**src/rtl/sar_adc_pkg.sv**
```systemverilog
// Shared types and constants for the SAR ADC sampler.
package sar_adc_pkg;

    localparam int SAMPLE_CNT_W   = 16;
    localparam int N_BITS_DEFAULT = 10;

    typedef enum logic [1:0] {
        IDLE,
        CONVERT,
        RELEASE
    } sampler_state_t;

endpackage

```
**src/rtl/sar_adc_sampler_if.sv**
```systemverilog
// Signal bundle between the sampler (master) and its ADC plus downstream consumer (slave).
interface sar_adc_sampler_if #(
    parameter int N_BITS = sar_adc_pkg::N_BITS_DEFAULT
);
    import sar_adc_pkg::*;

    logic                    enable_digital;
    logic                    adc_hold_digital;
    logic                    adc_eoc_digital;
    logic [N_BITS-1:0]       adc_result_digital;
    logic [N_BITS-1:0]       sample_data_digital;
    logic                    sample_valid_digital;
    logic                    sample_ready_digital;
    logic                    timeout_digital;
    logic [SAMPLE_CNT_W-1:0] sample_count_digital;

    modport master (
        input  enable_digital,
        output adc_hold_digital,
        input  adc_eoc_digital,
        input  adc_result_digital,
        output sample_data_digital,
        output sample_valid_digital,
        input  sample_ready_digital,
        output timeout_digital,
        output sample_count_digital
    );

    modport slave (
        output enable_digital,
        input  adc_hold_digital,
        output adc_eoc_digital,
        output adc_result_digital,
        input  sample_data_digital,
        input  sample_valid_digital,
        output sample_ready_digital,
        input  timeout_digital,
        input  sample_count_digital
    );

endinterface

```
**src/rtl/sar_sample_buffer.sv**
```systemverilog
// One- or two-entry sample buffer; a pop and a push on the same edge apply pop first.
module sar_sample_buffer
    import sar_adc_pkg::*;
#(
    parameter int N_BITS = N_BITS_DEFAULT,
    parameter int DEPTH  = 1
) (
    input  logic              clk,
    input  logic              reset,
    input  logic              push,
    input  logic [N_BITS-1:0] push_data,
    input  logic              pop,
    output logic              full,
    output logic              empty,
    output logic [N_BITS-1:0] head
);
    localparam logic [1:0] DEPTH_V = 2'(DEPTH);

    logic [1:0]        occ;
    logic [1:0]        occ_after_pop;
    logic [N_BITS-1:0] slot0;
    logic [N_BITS-1:0] slot1;
    logic              pop_ok;
    logic              push_ok;

    // The push sees the occupancy left after this edge's pop, so a full buffer still accepts.
    assign pop_ok        = pop & (occ != 2'd0);
    assign occ_after_pop = occ - {1'b0, pop_ok};
    assign push_ok       = push & (occ_after_pop < DEPTH_V);

    assign full  = (occ == DEPTH_V);
    assign empty = (occ == 2'd0);
    assign head  = slot0;

    always_ff @(posedge clk) begin
        if (reset) begin
            occ   <= 2'd0;
            slot0 <= '0;
            slot1 <= '0;
        end else begin
            occ <= occ_after_pop + {1'b0, push_ok};
            if (pop_ok) begin
                slot0 <= slot1;
            end
            if (push_ok) begin
                if (occ_after_pop == 2'd0) begin
                    slot0 <= push_data;
                end else begin
                    slot1 <= push_data;
                end
            end
        end
    end

endmodule

```
**src/rtl/sar_adc_sampler.sv**
```systemverilog
// SAR ADC initiator: paces conversions, captures results, delivers them over valid/ready.
// Define SAR_SAMPLER_FIFO_EN for a 2-entry output FIFO instead of a single output register.
module sar_adc_sampler
    import sar_adc_pkg::*;
#(
    parameter int N_BITS        = N_BITS_DEFAULT,
    parameter int SAMPLE_PERIOD = 32,
    parameter int CONV_TIMEOUT  = 64
) (
    input logic               clk,
    input logic               reset,
    sar_adc_sampler_if.master bus
);
    localparam int PERIOD_W = $clog2(SAMPLE_PERIOD) + 1;
    localparam int TMO_W    = $clog2(CONV_TIMEOUT) + 1;
    localparam logic [PERIOD_W-1:0] PERIOD_RELOAD = PERIOD_W'(SAMPLE_PERIOD - 1);
    localparam logic [TMO_W-1:0]    TMO_LAST      = TMO_W'(CONV_TIMEOUT - 1);
`ifdef SAR_SAMPLER_FIFO_EN
    localparam int BUF_DEPTH = 2;
`else
    localparam int BUF_DEPTH = 1;
`endif

    sampler_state_t          state;
    logic                    hold;
    logic [PERIOD_W-1:0]     period_cnt;
    logic [TMO_W-1:0]        tmo_cnt;
    logic                    timeout_flag;
    logic [SAMPLE_CNT_W-1:0] sample_cnt;

    logic                    buf_push;
    logic                    buf_pop;
    logic                    buf_full;
    logic                    buf_empty;
    logic [N_BITS-1:0]       buf_head;
    logic                    has_space;
    logic                    start;

    assign buf_pop  = bus.sample_ready_digital & ~buf_empty;
    assign buf_push = (state == CONVERT) & bus.adc_eoc_digital;

`ifdef SAR_SAMPLER_FIFO_EN
    assign has_space = ~buf_full;
`else
    // A full single register counts as free when it is being popped on this edge.
    assign has_space = ~buf_full | bus.sample_ready_digital;
`endif

    assign start = bus.enable_digital & (period_cnt == '0) & has_space;

    sar_sample_buffer #(
        .N_BITS (N_BITS),
        .DEPTH  (BUF_DEPTH)
    ) u_buf (
        .clk       (clk),
        .reset     (reset),
        .push      (buf_push),
        .push_data (bus.adc_result_digital),
        .pop       (buf_pop),
        .full      (buf_full),
        .empty     (buf_empty),
        .head      (buf_head)
    );

    always_ff @(posedge clk) begin
        if (reset) begin
            state        <= IDLE;
            hold         <= 1'b0;
            period_cnt   <= '0;
            tmo_cnt      <= '0;
            timeout_flag <= 1'b0;
        end else begin
            if (period_cnt != '0) begin
                period_cnt <= period_cnt - PERIOD_W'(1);
            end
            case (state)
                IDLE: begin
                    if (start) begin
                        state      <= CONVERT;
                        hold       <= 1'b1;
                        period_cnt <= PERIOD_RELOAD;
                        tmo_cnt    <= '0;
                    end
                end
                CONVERT: begin
                    tmo_cnt <= tmo_cnt + TMO_W'(1);
                    // End-of-conversion wins over a timeout landing on the same cycle.
                    if (bus.adc_eoc_digital) begin
                        state <= RELEASE;
                        hold  <= 1'b0;
                    end else if (tmo_cnt == TMO_LAST) begin
                        state        <= RELEASE;
                        hold         <= 1'b0;
                        timeout_flag <= 1'b1;
                    end
                end
                RELEASE: begin
                    if (!bus.adc_eoc_digital) begin
                        state <= IDLE;
                    end
                end
                default: begin
                    state <= IDLE;
                    hold  <= 1'b0;
                end
            endcase
        end
    end

    // Written every cycle so the count always follows its own current value.
    always_ff @(posedge clk) begin
        if (reset) begin
            sample_cnt <= '0;
        end else begin
            sample_cnt <= sample_cnt + SAMPLE_CNT_W'(buf_pop);
        end
    end

    assign bus.adc_hold_digital     = hold;
    assign bus.sample_data_digital  = buf_head;
    assign bus.sample_valid_digital = ~buf_empty;
    assign bus.timeout_digital      = timeout_flag;
    assign bus.sample_count_digital = sample_cnt;

endmodule

```
**src/flat_wrapper.sv**
```systemverilog
// flat-port wrapper written by rule: the top's interface ports become plain ports
module sar_adc_sampler_flat import sar_adc_pkg::*;
#(
    parameter int N_BITS        = N_BITS_DEFAULT,
    parameter int SAMPLE_PERIOD = 32,
    parameter int CONV_TIMEOUT  = 64
)
  (clk, reset, bus_enable_digital, bus_adc_hold_digital, bus_adc_eoc_digital, bus_adc_result_digital, bus_sample_data_digital, bus_sample_valid_digital, bus_sample_ready_digital, bus_timeout_digital, bus_sample_count_digital);
  sar_adc_sampler_if #(.N_BITS(N_BITS)) bus_i ();
  input logic clk;
  input logic reset;
  input wire logic [$bits(bus_i.enable_digital)-1:0] bus_enable_digital;
  output wire logic [$bits(bus_i.adc_hold_digital)-1:0] bus_adc_hold_digital;
  input wire logic [$bits(bus_i.adc_eoc_digital)-1:0] bus_adc_eoc_digital;
  input wire logic [$bits(bus_i.adc_result_digital)-1:0] bus_adc_result_digital;
  output wire logic [$bits(bus_i.sample_data_digital)-1:0] bus_sample_data_digital;
  output wire logic [$bits(bus_i.sample_valid_digital)-1:0] bus_sample_valid_digital;
  input wire logic [$bits(bus_i.sample_ready_digital)-1:0] bus_sample_ready_digital;
  output wire logic [$bits(bus_i.timeout_digital)-1:0] bus_timeout_digital;
  output wire logic [$bits(bus_i.sample_count_digital)-1:0] bus_sample_count_digital;
  assign bus_i.enable_digital = bus_enable_digital;
  assign bus_adc_hold_digital = bus_i.adc_hold_digital;
  assign bus_i.adc_eoc_digital = bus_adc_eoc_digital;
  assign bus_i.adc_result_digital = bus_adc_result_digital;
  assign bus_sample_data_digital = bus_i.sample_data_digital;
  assign bus_sample_valid_digital = bus_i.sample_valid_digital;
  assign bus_i.sample_ready_digital = bus_sample_ready_digital;
  assign bus_timeout_digital = bus_i.timeout_digital;
  assign bus_sample_count_digital = bus_i.sample_count_digital;
  sar_adc_sampler #(.N_BITS(N_BITS), .SAMPLE_PERIOD(SAMPLE_PERIOD), .CONV_TIMEOUT(CONV_TIMEOUT)) u_core (.clk(clk), .reset(reset), .bus(bus_i));
endmodule
```
**config.mk**
```make
export PLATFORM = ihp-sg13g2
export DESIGN_NAME = sar_adc_sampler_flat
export DESIGN_NICKNAME = d
export VERILOG_FILES = /design/src/rtl/sar_adc_pkg.sv /design/src/rtl/sar_adc_sampler_if.sv /design/src/rtl/sar_sample_buffer.sv /design/src/rtl/sar_adc_sampler.sv /design/src/flat_wrapper.sv
export SDC_FILE = /design/constraint.sdc
export NUM_CORES = 1
export LEC_CHECK = 0
export BUFFER_PORTS_ARGS = -buffer_cell sg13g2_buf_4
export CAP_MARGIN = 0
export CORE_MARGIN = 25
export CORE_UTILIZATION = 35
export DETAILED_ROUTE_END_ITERATION = 10
export GPL_ROUTABILITY_DRIVEN = 0
export GPL_TIMING_DRIVEN = 0
export PLACE_DENSITY = 0.64
export SLEW_MARGIN = 40
export SYNTH_ARGS = -nofsm -noshare
export SYNTH_HDL_FRONTEND = slang
export SYNTH_HIERARCHICAL = 1
export SYNTH_SLANG_ARGS = --single-unit
```
**constraint.sdc**
```tcl
create_clock -name clk -period 1.5 [get_ports clk]
set_input_delay 0.15 -clock clk [delete_from_list [all_inputs] [get_ports clk]]
set_output_delay 0.15 -clock clk [all_outputs]
set_load 0.03 [all_outputs]
```
==> results.ini, run 1 <==
[setup_path]
setup.worst_path.class=register to register
crit_arrival_ns=1.50
max_stage_delay_ns=0.23
cpMaxStageDelayCell=dfrbpq_2
cp_cell_sequence=or2_2 > inv_2 > buf_2 > nand2b_1 > inv_2 > buf_2 > nand4_1 > buf_4 > or3_1 > a21oi_1
startpoint_type=register
required_ns=1.61
cp-end-kind=register
crit_fanout=8

[yosys]
synth_cells=270
synthesis.area_mm2=0.004547
syn_area_per_cell_um2=16.84
synth_seq_cells=45
seq_area_frac_synth=0.4849
yosys_warnings=5
netlist-cell-type-count=37
synthFlopType=dfrbpq_1

[sta]
maxSlewViolCount=0
skew_ns=0.005304
setup-violations-final=0
drv_fanout=0
period_minus_slack_ns=1.390
setup_ws_ns=0.1101
fmax_ghz=0.7195
hold_viol=0
period_share=0.9266
slew_headroom=0.8953
tightest_slew_ns=0.2626
rsz0062_at_grt=false

[grt]
gr-usage-all-layers=0.04469
grt_pass1_wl_mm=13.36
antenna_found_initial=0
grt_pass1_vias=2105
grt-ovfl-total=0
grt_max_degree=9

[floorplan]
coreArea_mm2=0.01242
die-width_um=164.0
dieArea_mm2=0.02689
row_count=29
chipHeight_um=164.0
start_util=0.3662
tapCellCount=0
boundaryPins=44

[cts]
cts.path.max_buffers=2
cts_tree=built
clkLatencyLatePin_ns=0.23
clk_pin_slew_ns=0.05
htreeDepth=3
clock-root-buffer=buf_4
clock_sinks=45
cts_buffers=9

[flow_run]
cap_violations=0

[layout]
fillers=766
diodes=0
nNetsFinal=396
drive_gt1_frac=0.2435
synthToLayoutAreaGrowth_pct=27.09
stdcell_count=382
final_common_cell=buf_4
final_cell_mix=buf_4, tiehi, dfrbpq_1, nor2b_1, nor2_1

[placement]
dp_cells=368
preCtsSetupSlack_ns=-0.1642
detailed_place_hpwl_mm=6.754
port-buffer-count=43

[detailed_routing]
postRouteAntennaNets=0
wirelength_mm=8.647
drt_iter0_drc=93
num_vias=2093
first_pass_iters=4
drc=0
wl_per_cell_um=22.64
avgViaCountPerCell=5.479

[pwr]
ir_drop_uv=4531
p_leak_uw=0.4390
powerDensity_mw_per_mm2=528.7

[status]
status=finished, final reports clean

[hold_path]
min_path_type=input pin to register

[cell type report]
class / instances / area [µm²] / area share
plain buffers: 13 / 150.6 / 0.02606
flip-flops and latches: 45 / 2206 / 0.3818
clock inverters: 3 / 16.33 / 0.002826
tie cells: 45 / 326.6 / 0.05651
inverters: 12 / 70.76 / 0.01224
multi-input cells: 198 / 2121 / 0.3670
repair buffers: 57 / 756.6 / 0.1309
clock buffers: 9 / 130.6 / 0.02261
[flip-flops by register name (all words and copies together), names as in the netlist]
name                             flops
u_core/u_buf/occ                     2
u_core/u_buf/head                   10
u_core/tmo_cnt                       7
u_core/bus.timeout_digital           1
u_core/period_cnt                    6
u_core/state                         2
u_core/bus.adc_hold_digital          1
u_core/bus.sample_count_digital     16
[metrics by stage]
stage,power [µW],hold WS [ns],cell area (µm²),TNS (ns),utilization
2_1_floorplan,2362,0.2063,4859,0,-
3_3_place_gp,2539,0.2742,5483,-0.001306,0.4416
3_5_place_dp,2568,0.2873,5570,-1.243,0.4486
4_1_cts,3074,0.04505,5739,0,0.4622
5_1_grt,3200,0.03020,5779,0,0.4654
6_report,3055,0.05644,5779,0,0.4654
[synthesized netlist by cell type (all sizes together), types with 11 or more instances]
library cell,instances,share of area
and2,14,0.028
inv,12,0.016
nor3,19,0.060
buf,13,0.032
nand4,11,0.026
nand2,12,0.019
a21oi,26,0.059
o21ai,12,0.024
nor2,21,0.034
dfrbpq,45,0.48
nor2b,23,0.047
[worst max-delay path, delay by kind of cell, from the launching register on]
kind,cells,cell delay [ns]
simple gates,4,0.51
buf+inv,5,0.44
flops,1,0.23
compound gates,1,0.07
[layer usage]
layer	wire length [µm]	GRT usage	vias to the layer above
Metal1	-	-	1159
Metal2	5079	0.1215	902
Metal3	3445	0.06393	32
Metal4	121	0	0
Metal5	0	0	-
[path summary, 6_finish.rpt]
check / endpoint / start / depth (start not counted) / slack [ns]
max: u_core/bus.sample_count_digital[14]$_SDFF_PP0_ / u_core/u_buf/occ[1]$_SDFF_PP0_ / 10 / 0.11
min: u_core/u_buf/head[9]$_SDFFE_PP0P_ / reset / 2 / 0.06
max reg2reg: u_core/bus.sample_count_digital[14]$_SDFF_PP0_ / u_core/u_buf/occ[1]$_SDFF_PP0_ / 10 / 0.11
min reg2reg: u_core/bus.timeout_digital$_SDFFE_PP0P_ / u_core/bus.timeout_digital$_SDFFE_PP0P_ / 2 / 0.29
[cell families (layout without fill, tap and decap cells)]
family          after synthesis  after routing  share of synthesized area
other cells                   2             45                   0.003192
compound gates               52             52                     0.1237
buf+inv                      25             94                    0.04709
flops                        45             45                     0.4849
mux                           5              5                    0.02035
xor+xnor                     10             10                    0.03192
simple gates                131            131                     0.2889
[power by group]
group	internal, µW	switching (µW)
Clock	227	274
Combinational	323	370
Sequential	1790	66.3
[timing repair]
action / in CTS / in global routing
endpoints found under the setup margin: 17 / 17
pin swaps: 0 / 1
resized for setup: 5 / 5
setup buffers: 1 / 1
endpoints found under the hold margin: 0 / 0
hold buffers: 0 / 0
cloned: 0 / 0
Note: power is estimated with default switching activity, not from simulation.
==> inputs of run 2 (changes only) <==
--- a/config.mk
+++ b/config.mk
@@ -12,7 +12,6 @@
 export DETAILED_ROUTE_END_ITERATION = 10
 export GPL_ROUTABILITY_DRIVEN = 0
 export GPL_TIMING_DRIVEN = 0
-export PLACE_DENSITY = 0.64
 export SLEW_MARGIN = 40
 export SYNTH_ARGS = -nofsm -noshare
 export SYNTH_HDL_FRONTEND = slang
==> constraint.sdc (replaced) <==
create_clock -name clk -period 1.2 [get_ports clk]
set_input_delay 0.24 -clock clk [delete_from_list [all_inputs] [get_ports clk]]
set_output_delay 0.24 -clock clk [all_outputs]
set_load 0.03 [all_outputs]
==> run 2 against run 1 <==
  * Clock-buffer cell count is the same
  * Fmax grew 17%
  * Via count grew 5.2%
  * Critical path depth shrank 1
  * Clock skew grew 0.0011 ns
  * Power grew 28%
  * Worst hold slack gained 0.093 ns
  * Core utilization grew 2.1 points
  * Cell count grew 5.5%
  * Die area is the same
==> results.ini, run 2 (same netlist as run 1, synthesis figures left out) <==
[setup_path]
startpoint_type=register  ; unchanged
r2r-end=u_core/bus.sample_count_digital[13]$_SDFF_PP0_  ; was u_core/bus.sample_count_digital[14]$_SDFF_PP0_
startpoint=u_core/u_buf/occ[1]$_SDFF_PP0_  ; unchanged
rr_worst_depth=9  ; was 10
required_ns=1.31  ; was 1.61 ns
regToRegStartpoint=u_core/u_buf/occ[1]$_SDFF_PP0_  ; unchanged
crit_arrival_ns=1.30  ; was 1.50 ns
setup.worst_path.class=register to register  ; unchanged
crit_fanout=8  ; unchanged
cp-end-kind=register  ; unchanged
ff2ff_setup_slack_ns=0.01  ; was 0.11 ns

[detailed_routing]
postRouteAntennaNets=0  ; unchanged
avgViaCountPerCell=5.462  ; was 5.479
drt_iter0_drc=119  ; was 93
num_vias=2201  ; was 2093
drc=0  ; unchanged
wl_per_cell_um=22.79  ; was 22.64 µm
first_pass_iters=4  ; unchanged
wirelength_mm=9.183  ; was 8.647 mm

[cts]
cts_tree=built  ; unchanged
cts_buffers=9  ; unchanged
clock_sinks=45  ; unchanged
clkLatencyLatePin_ns=0.23  ; about the same
cts.hold.buffers_added=0  ; unchanged
htreeDepth=3  ; unchanged
clock-root-buffer=buf_4  ; unchanged
cts.path.max_buffers=2  ; unchanged
clk_pin_slew_ns=0.05  ; about the same

[floorplan]
tapCellCount=0  ; unchanged
dieArea_mm2=0.02689  ; unchanged
coreArea_mm2=0.01242  ; unchanged
start_util=0.3662  ; unchanged
chipHeight_um=164.0  ; unchanged
die-width_um=164.0  ; unchanged
row_count=29  ; unchanged
boundaryPins=44  ; unchanged

[hold_path]
min_from=reset  ; unchanged
hold_path_end=u_core/u_buf/head[9]$_SDFFE_PP0P_  ; unchanged
hold_depth=2  ; unchanged
min_path_type=input pin to register  ; unchanged

[layout]
diodes=0  ; unchanged
final_cell_mix=buf_4, tiehi, dfrbpq_1, buf_1, nor2b_1  ; was buf_4, tiehi, dfrbpq_1, nor2b_1, nor2_1
synthToLayoutAreaGrowth_pct=32.92  ; was 27.09%
fillers=745  ; was 766
final_common_cell=buf_4  ; unchanged
stdcell_count=403  ; was 382
drive_gt1_frac=0.2829  ; was 0.2435
largest_reg_flops=16  ; unchanged
nNetsFinal=417  ; was 396

[sta]
rsz0062_at_grt=true  ; was false
slew_headroom=0.9021  ; was 0.8953
setup_ws_ns=0.009790  ; was 0.1101 ns
tightest_slew_ns=0.2454  ; was 0.2626 ns
setup-violations-final=0  ; unchanged
skew_ns=0.006357  ; was 0.005304 ns
hold_viol=0  ; unchanged
maxSlewViolCount=0  ; unchanged
period_share=0.9918  ; was 0.9266
period_minus_slack_ns=1.190  ; was 1.390 ns
setup_tns_ns=0  ; unchanged
fmax_ghz=0.8402  ; was 0.7195 GHz
drv_fanout=0  ; unchanged

[pwr]
p_leak_uw=0.4301  ; was 0.4390 µW
ir_drop_uv=3996  ; was 4531 µV
powerDensity_mw_per_mm2=645.2  ; was 528.7 mW/mm²

[grt]
grt_pass1_vias=2238  ; was 2105
grt-ovfl-total=0  ; unchanged
antenna_found_initial=0  ; unchanged
grt_pass1_wl_mm=14.49  ; was 13.36 mm
gr-usage-all-layers=0.04827  ; was 0.04469
grt_max_degree=9  ; unchanged

[placement]
dp_cells=368  ; unchanged
preCtsSetupSlack_ns=-0.4755  ; was -0.1642 ns
port-buffer-count=43  ; unchanged
detailed_place_hpwl_mm=6.769  ; was 6.754 mm

[flow_run]
cap_violations=0  ; unchanged

[status]
status=finished, final reports clean  ; unchanged

run 2: changes by cell type in the layout (fill, tap and decap cells not counted), moves of 2 or more:
cell      change
buf_1        +12
buf_2         +6
and2_1        -3
and2_2        +3
buf_8         +3
dfrbpq_1      -3
dfrbpq_2      +3
a21oi_1       -2
a21oi_2       +2
inv_2         -2
inv_4         +2
run 2: metal layers:
metal   GRT usage  wire length [µm]  share of wire  vias to the layer above
Metal1          -                 -              -                     1198
Metal2     0.1309              5471           0.60                      966
Metal3    0.06932              3624           0.39                       37
Metal4          0                87         0.0095                        0
Metal5          0                 0              0                        -
run 2: worst max-delay path by stage:
stage / depth (start not counted) / end / slack [ns]
floorplan: 6 / u_core/bus.sample_count_digital[15]$_SDFF_PP0_ / 0.004
global placement: 6 / u_core/bus.sample_count_digital[15]$_SDFF_PP0_ / -0.26
detailed placement: 10 / u_core/bus.sample_count_digital[14]$_SDFF_PP0_ / -0.48
CTS: 10 / u_core/bus.sample_count_digital[14]$_SDFF_PP0_ / -0.008
global route: 9 / u_core/bus.sample_count_digital[13]$_SDFF_PP0_ / -0.07
finish: 9 / u_core/bus.sample_count_digital[13]$_SDFF_PP0_ / 0.01
run 2: worst max-delay path, stage by stage, from the launching register on:
cell	delay, ns
dfrbpq_2	0.20
or2_2	0.09
inv_4	0.03
nand2b_2	0.12
inv_4	0.04
buf_8	0.07
nand4_1	0.14
buf_4	0.15
or3_1	0.16
a21oi_2	0.07
run 2: what timing repair did:
item	4_1_cts	5_1_grt
setup buffers	17	7
gates cloned	0	0
gates resized for setup	25	12
endpoints found under the setup margin	29	38
hold endpoints to repair	0	0
pin swaps	16	8
run 2: area by class of cell:
class,instances,area [µm²],share of cell area
Buffer,13,152.4,0.02522
Clock buffer,9,130.6,0.02162
Clock inverter,3,16.33,0.002702
Inverter,12,78.02,0.01291
Multi-Input combinational cell,198,2161,0.3575
Sequential cell,45,2212,0.3660
Tie cell,45,326.6,0.05404
Timing Repair Buffer,78,967.1,0.1600
run 2: power by group:
group          switching [µW]  internal (µW)  total [µW]
Clock                     343            283         626
Sequential               80.4           2250        2330
Combinational             480            467         947
Total                     903           3000        3900
run 2: per-stage QoR:
| step | util | cell area [µm²] | power (µW) | hold slack (ns) |
|---|---|---|---|---|
| 6_report | 0.4867 | 6044 | 3900 | 0.1495 |
| 5_1_grt | 0.4867 | 6044 | 4090 | 0.1263 |
| 4_1_cts | 0.4804 | 5966 | 3891 | 0.1432 |
| 3_5_place_dp | 0.4490 | 5576 | 3202 | 0.2799 |
| 3_3_place_gp | 0.4420 | 5489 | 3174 | 0.2733 |
| 2_1_floorplan | - | 4864 | 2953 | 0.2587 |
==> inputs of run 3 (changes only) <==
--- a/config.mk
+++ b/config.mk
@@ -7,6 +7,7 @@
 export LEC_CHECK = 0
 export BUFFER_PORTS_ARGS = -buffer_cell sg13g2_buf_4
 export CAP_MARGIN = 0
+export CORE_ASPECT_RATIO = 1.75
 export CORE_MARGIN = 25
 export CORE_UTILIZATION = 35
 export DETAILED_ROUTE_END_ITERATION = 10
==> run 3 against run 2 <==
  * Sequential share of layout area fell by 0.98 points
  * Clock skew fell by 0.0028 ns
  * Sequential power barely moved
  * Routed wire length rose by 3.1%
  * Register-to-register slack got worse by 0.02 ns
  * The run now ends with setup timing unresolved
  * Fmax fell by 1.3%
  * Cell count rose by 0.99%
  * Clock power rose by 52%
  * Highest routed layer unchanged
  * Die area rose by 1.7%
==> results.ini, run 3 (same netlist as run 1, synthesis figures left out) <==
[detailed_routing]
wirelength_mm=9.465  ; was 9.183 mm
num_vias=2225  ; was 2201
postRouteAntennaNets=0  ; unchanged
wl_per_cell_um=23.26  ; was 22.79 µm
drc=0  ; unchanged
first_pass_iters=4  ; unchanged
avgViaCountPerCell=5.467  ; was 5.462
metal3_wirelength_mm=3.323  ; was 3.624 mm
wl_metal4_um=179  ; was 87 µm
wl_metal2_mm=5.962  ; was 5.471 mm
drt_iter0_drc=130  ; was 119

[grt]
grt_pass1_wl_mm=14.85  ; was 14.49 mm
grt-ovfl-total=0  ; unchanged
grt_pass1_vias=2250  ; was 2238
antenna_found_initial=0  ; unchanged
grt_max_degree=9  ; unchanged
gr-usage-all-layers=0.05002  ; was 0.04827

[cts]
clk_pin_slew_ns=0.03  ; was 0.05 ns
cts_buffers=9  ; unchanged
cts_tree=built  ; unchanged
clock-root-buffer=buf_8  ; was buf_4
cts.path.max_buffers=2  ; unchanged
clkLatencyLatePin_ns=0.18  ; was 0.23 ns
htreeDepth=3  ; unchanged
clock_sinks=45  ; unchanged

[status]
violations=setup timing
status=complete, but fails checks  ; was finished, final reports clean

[floorplan]
die-width_um=136.2  ; was 164.0 µm
tapCellCount=0  ; unchanged
coreArea_mm2=0.01260  ; was 0.01242 mm²
row_count=39  ; was 29
start_util=0.3610  ; was 0.3662
boundaryPins=44  ; unchanged
dieArea_mm2=0.02734  ; was 0.02689 mm²
chipHeight_um=200.8  ; was 164.0 µm

[placement]
port-buffer-count=43  ; unchanged
post_dp_cell_area_mm2=0.005576  ; unchanged
preCtsSetupSlack_ns=-0.4644  ; was -0.4755 ns
detailed_place_hpwl_mm=7.134  ; was 6.769 mm
dp_cells=368  ; unchanged

[layout]
nNetsFinal=421  ; was 417
largest_reg_flops=16  ; unchanged
drive_gt1_frac=0.2654  ; was 0.2829
stdcell_count=407  ; was 403
fillers=739  ; was 745
synthToLayoutAreaGrowth_pct=36.47  ; was 32.92%
final_common_cell=buf_4  ; unchanged
diodes=0  ; unchanged
final_cell_mix=buf_4, tiehi, dfrbpq_1, buf_1, nor2b_1  ; unchanged
post-route-util=0.4927  ; was 0.4867
final_cell_area_mm2=0.006205  ; was 0.006044 mm²

[setup_path]
r2r-end=u_core/bus.sample_count_digital[15]$_SDFF_PP0_  ; was u_core/bus.sample_count_digital[13]$_SDFF_PP0_
setup.worst_path.class=register to register  ; unchanged
crit_fanout=3  ; was 8
startpoint=u_core/u_buf/occ[0]$_SDFF_PP0_  ; was u_core/u_buf/occ[1]$_SDFF_PP0_
cpMaxStageDelayCell=dfrbpq_2  ; unchanged
regToRegStartpoint=u_core/u_buf/occ[0]$_SDFF_PP0_  ; was u_core/u_buf/occ[1]$_SDFF_PP0_
cp-end-kind=register  ; unchanged
rr_worst_depth=8  ; was 9
cp_cell_sequence=or2_2 > inv_4 > buf_16 > nand2b_2 > buf_1 > nor3_2 > nand4_1 > mux2_1  ; was or2_2 > inv_4 > nand2b_2 > inv_4 > buf_8 > nand4_1 > buf_4 > or3_1 > a21oi_2
ff2ff_setup_slack_ns=-0.006  ; was 0.01 ns
required_ns=1.26  ; was 1.31 ns
crit_arrival_ns=1.26  ; was 1.30 ns
max_stage_delay_ns=0.19  ; was 0.20 ns
startpoint_type=register  ; unchanged

[sta]
rsz0062_at_grt=true  ; unchanged
slew_headroom=0.9019  ; was 0.9021
period_share=1.005  ; was 0.9918
period_minus_slack_ns=1.206  ; was 1.190 ns
hold_viol=0  ; unchanged
tightest_slew_ns=0.2460  ; was 0.2454 ns
setup-violations-final=2  ; was 0
setup_ws_ns=-0.006234  ; was 0.009790 ns
maxSlewViolCount=0  ; unchanged
fmax_ghz=0.8290  ; was 0.8402 GHz
drv_fanout=0  ; unchanged
skew_ns=0.003569  ; was 0.006357 ns

[pwr]
ir_drop_uv=7078  ; was 3996 µV
powerDensity_mw_per_mm2=692.2  ; was 645.2 mW/mm²
p_leak_uw=0.4361  ; was 0.4301 µW

[hold_path]
min_from=reset  ; unchanged
hold_depth=2  ; unchanged
hold_path_end=u_core/u_buf/head[9]$_SDFFE_PP0P_  ; unchanged
min_path_type=input pin to register  ; unchanged

[flow_run]
cap_violations=0  ; unchanged

==> run 3: cell types whose count changed in the layout (fill, tap and decap cells not counted), moves of 2 or more <==
cell,previous run,this run
buf_1,27,33
and2_2,3,1
buf_2,11,6
a21oi_1,18,20
buf_8,6,17
and2_1,11,13
buf_4,56,47
a21oi_2,8,6
==> run 3: timing repair <==
item / 4_1_cts / 5_1_grt
hold buffers: 0 / 0
setup buffers: 9 / 20
pin swaps: 15 / 22
resized for setup: 23 / 12
endpoints found under the hold margin: 0 / 0
endpoints found under the setup margin: 37 / 38
==> run 3: how the worst max path moves through the flow <==
stage                                                     end  slack [ns]
5_1_grt         u_core/bus.sample_count_digital[9]$_SDFF_PP0_        -0.1
6_report       u_core/bus.sample_count_digital[15]$_SDFF_PP0_      -0.006
4_1_cts                     u_core/u_buf/head[9]$_SDFFE_PP0P_      -0.007
2_1_floorplan  u_core/bus.sample_count_digital[15]$_SDFF_PP0_       0.004
3_3_place_gp                u_core/u_buf/head[9]$_SDFFE_PP0P_       -0.22
3_5_place_dp   u_core/bus.sample_count_digital[14]$_SDFF_PP0_       -0.46
==> run 3: area by class of cell <==
type	instances	area, µm²	area share
Sequential cell	45	2210	0.3561
Multi-Input combinational cell	198	2152	0.3468
Buffer	13	147.0	0.02368
Clock inverter	3	16.33	0.002632
Tie cell	45	326.6	0.05263
Inverter	12	78.02	0.01257
Timing Repair Buffer	82	1063	0.1713
Clock buffer	9	212.3	0.03421
==> run 3: per-stage QoR <==
step / hold slack, ns / TNS (ns) / total power [µW]
after detailed placement: 0.2953 / -11.15 / 3215
after global placement: 0.2746 / -4.226 / 3179
after global routing: 0.1916 / -0.9736 / 4490
after floorplan: 0.2587 / 0 / 2953
final: 0.2100 / -0.009864 / 4295
after CTS: 0.2031 / -0.006602 / 4235
==> run 3: critical path, delay by kind of cell (launching register included) <==
family / cells / cell delay (ns)
DFF: 1 / 0.19
and+or+nand+nor: 4 / 0.49
buffers and inverters: 3 / 0.24
muxes: 1 / 0.16
==> run 3: power breakdown <==
part	total (µW)	internal, µW	switching (µW)
sequential	2340	2250	81.2
combinational	1010	503	505
clock	951	558	392
==> run 3: metal layers <==
metal / share of wire / GRT usage / vias up
Metal5: 0 / 0 / -
Metal4: 0.019 / 0 / 0
Metal3: 0.35 / 0.06347 / 22
Metal2: 0.63 / 0.1457 / 990
Metal1: - / - / 1213
